### config.mk
export PLATFORM = asap7
export DESIGN_NAME = text_command_decoder
export DESIGN_NICKNAME = d
export VERILOG_FILES = /design/src/rtl/text_command_decoder.sv
export SDC_FILE = /design/constraint.sdc
export NUM_CORES = 1
export LEC_CHECK = 0
export ABC_AREA = 1
export BUFFER_PORTS_ARGS = -buffer_cell BUFx2_ASAP7_75t_R
export CAP_MARGIN = 40
export CORE_UTILIZATION = 46
export CORNER = BC
export CTS_CLUSTER_SIZE = 20
export DETAILED_ROUTE_END_ITERATION = 10
export PLACE_DENSITY = 0.63
export SYNTH_ARGS = -nofsm -noshare
export SYNTH_HDL_FRONTEND = slang
export SYNTH_SLANG_ARGS = --single-unit
### constraint.sdc
# times in ps, capacitances in fF
create_clock -name clk -period 520 [get_ports clk]
set_input_delay 78 -clock clk [delete_from_list [all_inputs] [get_ports clk]]
set_output_delay 78 -clock clk [all_outputs]
set_load 1 [all_outputs]
### src/rtl/text_command_decoder.sv
// text_command_decoder
//   Byte-stream command decoder feeding the video memory write port of the
//   800x600 text display. Printable bytes become cell writes at the cursor;
//   control bytes move the cursor, load the attribute word or start a
//   hardware clear that sweeps every cell at one write per clock.
//
//   Command bytes (IDLE):
//     0x00        escape: next byte is written literally as a glyph
//     0x01 x y    set cursor (values clamped to the last column/row)
//     0x02 hi lo  load attribute word {hi,lo}
//     0x03        clear screen with {attr,8'h20}
//     other       glyph written at cursor, cursor advances
//
//   Optional build macro CTRL_CHARS_EN: 0x0D returns x to 0, 0x0A moves
//   down one row (wrapping), neither writes a cell. Undefined: both are
//   plain glyphs.
//
// Ports:
//   clk, reset          system clock, synchronous active-high reset
//   in_data/in_valid    byte from the I2C receiver
//   in_ready            byte accepted when in_valid & in_ready (low in CLEAR)
//   write               one-cycle cell write strobe
//   xtextwrite/ytextwrite  cell coordinates of the write
//   value               {attr[15:0], charindex[7:0]}
//   busy                high while the clear sweep runs
module text_command_decoder #(
    parameter int          COLS       = 100,
    parameter int          ROWS       = 37,
    parameter int          COL_W      = 7,
    parameter int          ROW_W      = 6,
    parameter logic [15:0] RESET_ATTR = 16'h0070
) (
    input  logic             clk,
    input  logic             reset,
    input  logic [7:0]       in_data,
    input  logic             in_valid,
    output logic             in_ready,
    output logic             write,
    output logic [COL_W-1:0] xtextwrite,
    output logic [ROW_W-1:0] ytextwrite,
    output logic [23:0]      value,
    output logic             busy
);

    typedef enum logic [2:0] {
        IDLE, ESC, GET_X, GET_Y, GET_AH, GET_AL, CLEAR
    } state_t;

    localparam logic [COL_W-1:0] X_LAST = COL_W'(COLS - 1);
    localparam logic [ROW_W-1:0] Y_LAST = ROW_W'(ROWS - 1);

    state_t             state_q, state_d;
    logic [COL_W-1:0]   cur_x_q, cur_x_d;
    logic [ROW_W-1:0]   cur_y_q, cur_y_d;
    logic [COL_W-1:0]   x_lat_q, x_lat_d;
    logic [15:0]        attr_q, attr_d;
    logic [COL_W-1:0]   sweep_x_q, sweep_x_d;
    logic [ROW_W-1:0]   sweep_y_q, sweep_y_d;
    logic               clr_done_q, clr_done_d;
    logic               write_q, write_d;
    logic [COL_W-1:0]   xw_q, xw_d;
    logic [ROW_W-1:0]   yw_q, yw_d;
    logic [23:0]        value_q, value_d;
    logic               busy_q, busy_d;

    logic               accept;
    logic               do_glyph;
    logic [COL_W-1:0]   adv_cur_x, adv_sw_x, adv_org_x;
    logic [ROW_W-1:0]   adv_cur_y, adv_sw_y, adv_org_y;

    // Row-major step with explicit end compares: last column wraps to the
    // next row, last cell wraps to (0,0).
    function automatic logic [COL_W+ROW_W-1:0] advance(
        input logic [COL_W-1:0] x,
        input logic [ROW_W-1:0] y
    );
        logic [COL_W-1:0] nx;
        logic [ROW_W-1:0] ny;
        if (x == X_LAST) begin
            nx = '0;
            ny = (y == Y_LAST) ? '0 : y + 1'b1;
        end else begin
            nx = x + 1'b1;
            ny = y;
        end
        return {ny, nx};
    endfunction

    assign {adv_cur_y, adv_cur_x} = advance(cur_x_q, cur_y_q);
    assign {adv_sw_y, adv_sw_x}   = advance(sweep_x_q, sweep_y_q);
    assign {adv_org_y, adv_org_x} = advance('0, '0);

    assign in_ready = ~busy_q;
    assign accept   = in_valid & in_ready;

    always_comb begin
        state_d    = state_q;
        cur_x_d    = cur_x_q;
        cur_y_d    = cur_y_q;
        x_lat_d    = x_lat_q;
        attr_d     = attr_q;
        sweep_x_d  = sweep_x_q;
        sweep_y_d  = sweep_y_q;
        clr_done_d = clr_done_q;
        write_d    = 1'b0;
        xw_d       = xw_q;
        yw_d       = yw_q;
        value_d    = value_q;
        busy_d     = busy_q;
        do_glyph   = 1'b0;

        unique case (state_q)
            IDLE: begin
                if (accept) begin
                    unique case (in_data)
                        8'h00: state_d = ESC;
                        8'h01: state_d = GET_X;
                        8'h02: state_d = GET_AH;
                        8'h03: begin
                            // Cell (0,0) is written straight away so the
                            // sweep starts in the cycle after the accept.
                            state_d    = CLEAR;
                            busy_d     = 1'b1;
                            write_d    = 1'b1;
                            xw_d       = '0;
                            yw_d       = '0;
                            value_d    = {attr_q, 8'h20};
                            sweep_x_d  = adv_org_x;
                            sweep_y_d  = adv_org_y;
                            clr_done_d = (X_LAST == '0) && (Y_LAST == '0);
                        end
`ifdef CTRL_CHARS_EN
                        8'h0D: cur_x_d = '0;
                        8'h0A: cur_y_d = (cur_y_q == Y_LAST) ? '0 : cur_y_q + 1'b1;
`endif
                        default: do_glyph = 1'b1;
                    endcase
                end
            end
            ESC: begin
                if (accept) begin
                    do_glyph = 1'b1;
                    state_d  = IDLE;
                end
            end
            GET_X: begin
                if (accept) begin
                    x_lat_d = ({24'd0, in_data} >= 32'(COLS)) ? X_LAST : COL_W'(in_data);
                    state_d = GET_Y;
                end
            end
            GET_Y: begin
                if (accept) begin
                    cur_x_d = x_lat_q;
                    cur_y_d = ({24'd0, in_data} >= 32'(ROWS)) ? Y_LAST : ROW_W'(in_data);
                    state_d = IDLE;
                end
            end
            GET_AH: begin
                if (accept) begin
                    attr_d[15:8] = in_data;
                    state_d      = GET_AL;
                end
            end
            GET_AL: begin
                if (accept) begin
                    attr_d[7:0] = in_data;
                    state_d     = IDLE;
                end
            end
            CLEAR: begin
                // clr_done_q marks that the last cell went out on the
                // previous edge; busy stays high through that write cycle.
                if (clr_done_q) begin
                    state_d    = IDLE;
                    busy_d     = 1'b0;
                    clr_done_d = 1'b0;
                    cur_x_d    = '0;
                    cur_y_d    = '0;
                end else begin
                    write_d = 1'b1;
                    xw_d    = sweep_x_q;
                    yw_d    = sweep_y_q;
                    value_d = {attr_q, 8'h20};
                    if (sweep_x_q == X_LAST && sweep_y_q == Y_LAST) begin
                        clr_done_d = 1'b1;
                    end else begin
                        sweep_x_d = adv_sw_x;
                        sweep_y_d = adv_sw_y;
                    end
                end
            end
            default: state_d = IDLE;
        endcase

        if (do_glyph) begin
            write_d = 1'b1;
            xw_d    = cur_x_q;
            yw_d    = cur_y_q;
            value_d = {attr_q, in_data};
            cur_x_d = adv_cur_x;
            cur_y_d = adv_cur_y;
        end
    end

    always_ff @(posedge clk) begin
        if (reset) begin
            state_q    <= IDLE;
            cur_x_q    <= '0;
            cur_y_q    <= '0;
            x_lat_q    <= '0;
            attr_q     <= RESET_ATTR;
            sweep_x_q  <= '0;
            sweep_y_q  <= '0;
            clr_done_q <= 1'b0;
            write_q    <= 1'b0;
            xw_q       <= '0;
            yw_q       <= '0;
            value_q    <= '0;
            busy_q     <= 1'b0;
        end else begin
            state_q    <= state_d;
            cur_x_q    <= cur_x_d;
            cur_y_q    <= cur_y_d;
            x_lat_q    <= x_lat_d;
            attr_q     <= attr_d;
            sweep_x_q  <= sweep_x_d;
            sweep_y_q  <= sweep_y_d;
            clr_done_q <= clr_done_d;
            write_q    <= write_d;
            xw_q       <= xw_d;
            yw_q       <= yw_d;
            value_q    <= value_d;
            busy_q     <= busy_d;
        end
    end

    assign write      = write_q;
    assign xtextwrite = xw_q;
    assign ytextwrite = yw_q;
    assign value      = value_q;
    assign busy       = busy_q;

endmodule

; ---- Word level (Yosys, flattened, before mapping)
; Cells that the tools add are included.
; W data, S select, Z words.
[word_totals]
out_inout_bits = 40
in_bits = 11
word_cells = 134
reg_bits = 92
[op_classes]
magnitude_cmp = 2
eq_ne = 29
n_mux = 64
reduce_logical = 19
bitwise_logic = 2
n_addsub = 4
[ops]
columns = cell, count
row1 = $mux W7, 14
row2 = $mux W24, 4
row3 = $mux W6, 14
row4 = $pmux W24 S2, 1
row5 = $pmux W7 S2, 3
row6 = $pmux W6 S2, 3
row7 = $eq A8 B2 Y1 const B, 2
row8 = $mux W3, 5
row9 = $pmux W3 S5, 1
row10 = $add A7 B1 Y7 const B, 2
row11 = $eq A7 B7 Y1 const B, 2
row12 = $mux W1, 14
row13 = $ne A2 B2 Y1 const B, 7
row14 = $add A6 B1 Y6 const B, 2
row15 = $eq A6 B6 Y1 const B, 2
row16 = $ne A3 B3 Y1 const B, 4
row17 = $pmux W3 S4, 1
row18 = $reduce_and A4 Y1, 3
row19 = $reduce_and A6 Y1, 2
row20 = $eq A3 B3 Y1 const B, 3
row21 = $eq A8 B1 Y1 const B, 1
row22 = $ge A8 B6 Y1 const B, 1
row23 = $ge A8 B7 Y1 const B, 1
row24 = $logic_not A8 Y1, 1
row25 = 17 further kinds, 27

; ---- Logic depth before layout (Yosys ltp)
[depth]
word_depth = 7
depth_mapped = 12
ltp_nobuf = 12

; ---- Least setup slack after synthesis
; OpenSTA, ideal clock, no wires.
[synth_timing]
path_type = input to register
from = input port in_data[4]
to = register value_q[10] (netlist: value[10])
cell_stages = 9
n_path_buf = 2
required_ps = 508.8
setup_ps = 11.2
t_arrival_ps = 248.8
slack_ps = 260.0
cell_sequence = BUFx4f > NOR2x2 > NAND3x2 > OAI21x1 > NAND2x2 > NOR2x2 > BUFx12f > NAND2x2 > OAI21x1
[synth_via]
elab_chain_cells = 7
word_cells_on_any_way = 14
classes_between = eq/ne (6) / mux (4) / reduce/logical (4)
[synth_rtl]
columns = element, line_no
row1 = "start, declared", 35  ; input logic [7:0] in_data,
row2 = $eq A8 B2 Y1 (tied with other cells), 115  ; unique case (in_data)
row3 = $reduce_or A4 Y1 (no line), -
row4 = $mux W1, 115
row5 = $mux W1, 114  ; if (accept) begin
row6 = $pmux W1 S2, 112  ; unique case (state_q)
row7 = $ne A3 B2 Y1 (no line) (tied with other cells), -
row8 = $reduce_and A4 Y1 (no line), -
row9 = "end signal, assigned", 233  ; value_q <= value_d;
row10 = "end, declared", 63  ; logic [23:0] value_q, value_d;
; Several ways; a longest one is shown, not always the timed one.
; A chain may end at the register's enable or synchronous reset.

; ---- Final worst setup path
[layout_timing]
from = register state_q[1]
to = register value_q[23] (netlist: value[23])
[layout_via]
elab_chain_cells = 4
word_cells_on_any_way = 11
classes_between = eq/ne (5) / mux (3) / reduce/logical (3)
[layout_rtl]
columns = element, line_no
row1 = "start, declared", 52  ; state_t state_q, state_d;
row2 = "start signal, assigned", 222  ; state_q <= state_d;
row3 = $eq A3 B1 Y1 / $logic_not A3 Y1 (equally long branches), 112
row4 = $pmux W1 S2, 112
row5 = $ne A3 B2 Y1 (no line) (tied with other cells), -
row6 = $reduce_and A4 Y1 (no line), -
; Several ways; a longest one is shown, not always the timed one.

==> flow_summary_export.csv <==
group,metric,value,unit
global_route,grt_max_degree,43,
cts,cts_resized,0,
drt,drtAntennaViolNets,0,
die,pin_count,51,
final_layout,syn_to_final_growth,8.99,%
die,rows,46,
critical_path,cp.required,557,ps
die,fp.dieW,14.7,um
synthesis,async_flop_share,0,%
timing,setup_viol,0,
cts,h-tree-depth,3,
drt,drtIter0Drc,129,
flow_run,cap_viol_max_count,0,
outcome,run_status,"finished clean",
timing,fin_crit_sh,67.0,%
global_route,grt_pass1_vias,4681,
drt,drt_pre_antenna_iters,3,
final_layout,final_nets,645,
critical_path,cp-start-kind,"flip-flop",
timing,finalSetupTns,0,ps
global_route,grt_pass1_wl,2280,um
synthesis,syn_area,74.1,um2
placed_design,io_buffers,50,
drt,vias,4921,
synthesis,synth_warnings,1,
timing,period_minus_slack,349,ps
timing,worstMarginPinSlew,181,ps
final_layout,layout-drive-gt1-share,23.5,%
timing,slew-limit-headroom,43.5,%
critical_path,path_max_fanout,19,
synthesis,seq_area_frac_synth,36.2,%
timing,rsz0062_at_grt,"no",
cts,clock_latency,51,ps
pwr,p_leak,48.9,nW
synthesis,yosysTopAreaCellShare,36.2,%
final_layout,final_util,51.5,%
cts,cts_tree,"built",
worst_hold_path,hold_path.class,"reg -> reg",
timing,fmax,2870,MHz
global_route,grt_overflow_total,0,
synthesis,syn_nets,607,
cts,clk_pin_slew,24,ps
synthesis,synth_area_leaders,"DFFHQNx1 (36%), NAND2x1 (9.3%), OAI21x1 (6.6%)",
cts,ctsLongestPathBuffers,2,
cts,clock_sinks,92,
pwr,cellPowerDensity,6550,nW/um2
critical_path,cp-end-kind,"flip-flop",
placed_design,gp_congestion,0.557,
cts,hold_buffers,0,
timing,slew_violations,0,
drt,detail_route.wl_per_cell,1.92,um
cts,clockRootBuffer,"BUFx4",
critical_path,arrival,386,ps
pwr,vdd_ir_drop_max,0.00304,V
synthesis,avgSynthCellArea,0.124,um2
timing,hold_viol,0,
drt,vias_per_cell,6.73,
timing,fin_worst_skew,4.48,ps
final_layout,n_antenna_cell,0,
synthesis,ys.flop_type,"DFFHQNx1",
critical_path,critPathKind,"reg -> reg",
final_layout,fillers,841,
die,start_util,47.2,%
global_route,grtUsageTotal,8.31,%
die,die_area,216,um2
synthesis,ys_types,28,
synthesis,synth_top_area_cell,"DFFHQNx1",
synthesis,syn_inst,596,
placed_design,hpwl,1050,um
synthesis,synth-seq-cells,92,
die,coreArea,157,um2
die,fp.dieH,14.7,um
drt,wirelength,1400,um
cts,cts_made_buffers,9,
cts,post-cts-setup-buffers,0,
drt,drc,0,
[final timing paths]
kind,startpoint,end,slack (ps),depth (start not counted)
max,state_q[1]$_SDFFE_PP0P_,value[23]$_SDFFE_PP0P_,171,8
min,attr_q[12]$_SDFFE_PP0P_,value[20]$_SDFFE_PP0P_,34,1
max reg2reg,state_q[1]$_SDFFE_PP0P_,value[23]$_SDFFE_PP0P_,171,8
min reg2reg,attr_q[12]$_SDFFE_PP0P_,value[20]$_SDFFE_PP0P_,34,1
[final cells by class]
cell class                 count  area, um2  area share [%]
inverter                      92       4.02            4.98
clock buffer                  12       1.59            1.97
multi-input combinational    387       41.1            50.9
sequential                    92       26.8            33.2
timing repair buffer          52       3.88            4.80
tap                           92       2.68            3.32
clock inverter                 4      0.642           0.794
[sequential cells by signal (all words and copies together), names as in the netlist, 3 cells and up]
register	flops
state_q	3
cur_x_q	7
value	24
sweep_y_q	6
ytextwrite	6
x_lat_q	7
attr_q	16
cur_y_q	6
sweep_x_q	7
xtextwrite	7
[power by group]
group / internal (mW) / switching [mW] / leakage [nW] / total, mW
logic: 0.0251 / 0.0413 / 32.3 / 0.0664
registers: 0.271 / 0.00460 / 15.0 / 0.276
clock network: 0.0832 / 0.104 / 1.67 / 0.187
total: 0.380 / 0.150 / 48.9 / 0.529
[synthesized netlist by cell type, types with 2 or more instances]
master	n
AND2x2	24
AND3x1	19
AND4x1	2
AO21x1	34
AO22x1	9
AOI211x1	5
AOI21x1	35
BUFx2	20
BUFx3	2
BUFx4f	2
DFFHQNx1	92
INVx1	92
NAND2x1	79
NAND2x2	12
NAND3x1	10
NOR2x1	55
NOR2x2	5
NOR3x1	4
OA211x2	10
OA21x2	17
OAI21x1	42
OAI22x1	8
OR4x1	3
XOR2x2	11
[stage by stage]
stage	std cells	setup WS (ps)	hold WS, ps	instance area, um2	total power [mW]
2_1_floorplan	596	260	34.0	74.1	0.342
3_3_place_gp	714	145	35.2	78.4	0.352
3_5_place_dp	715	142	35.3	78.5	0.353
4_1_cts	731	173	33.8	80.8	0.530
5_1_grt	731	156	36.2	80.8	0.542
6_report	731	171	34.3	80.8	0.529
[layer usage]
metal  share of wire [%]  global-route usage (%)  wire length, um  vias to the layer above
M6                     0                       0                0                        0
M1                     -                       -                -                     1986
M7                     0                       0                0                        -
M4                   5.8                    1.75               82                       26
M2                    42                    19.1              593                     2740
M5                   2.2                    2.35               31                        0
M3                    50                    17.1              696                      169
[cell usage in the layout (no fill, tap or decap)]
master	n
BUFx2	50
OR4x1	3
NOR3x1	4
OAI21x1	42
AOI21x1	35
NAND2x1	79
BUFx3	1
OAI22x1	8
NAND3x2	1
NOR2x1	55
AO21x2	1
OA21x2	17
INVx5	2
AND2x2	24
INVx6	1
XNOR2x2	1
AND3x1	19
OA211x2	10
AND4x1	2
BUFx4f	2
NAND3x1	10
BUFx4	9
DFFHQNx1	92
BUFx6f	1
CKINVDCx5p33	1
XOR2x2	11
NAND2x2	12
NOR2x2	5
AO22x1	9
BUFx24	1
AOI211x1	5
AO21x1	34
INVx1	92
[cells by family (layout without fill, tap and decap cells)]
| logic type | count (synthesis) | count (layout) | synth area share (%) |
|---|---|---|---|
| AOI/OAI and AO/OA | 161 | 161 | 24.5 |
| xor gates and xnor gates | 12 | 12 | 2.60 |
| buffers and inverters | 117 | 160 | 8.30 |
| DFF | 92 | 92 | 36.2 |
| and+or+nand+nor | 214 | 214 | 28.4 |
[critical path: stages, from the launching register on]
cell,delay [ps]
DFFHQNx1,59
NOR2x1,19
NAND2x1,56
NOR2x1,35
AOI21x1,28
NAND2x2,37
NOR2x2,63
NAND2x1,16
OAI21x1,8
(Power assumes the default switching activity.)
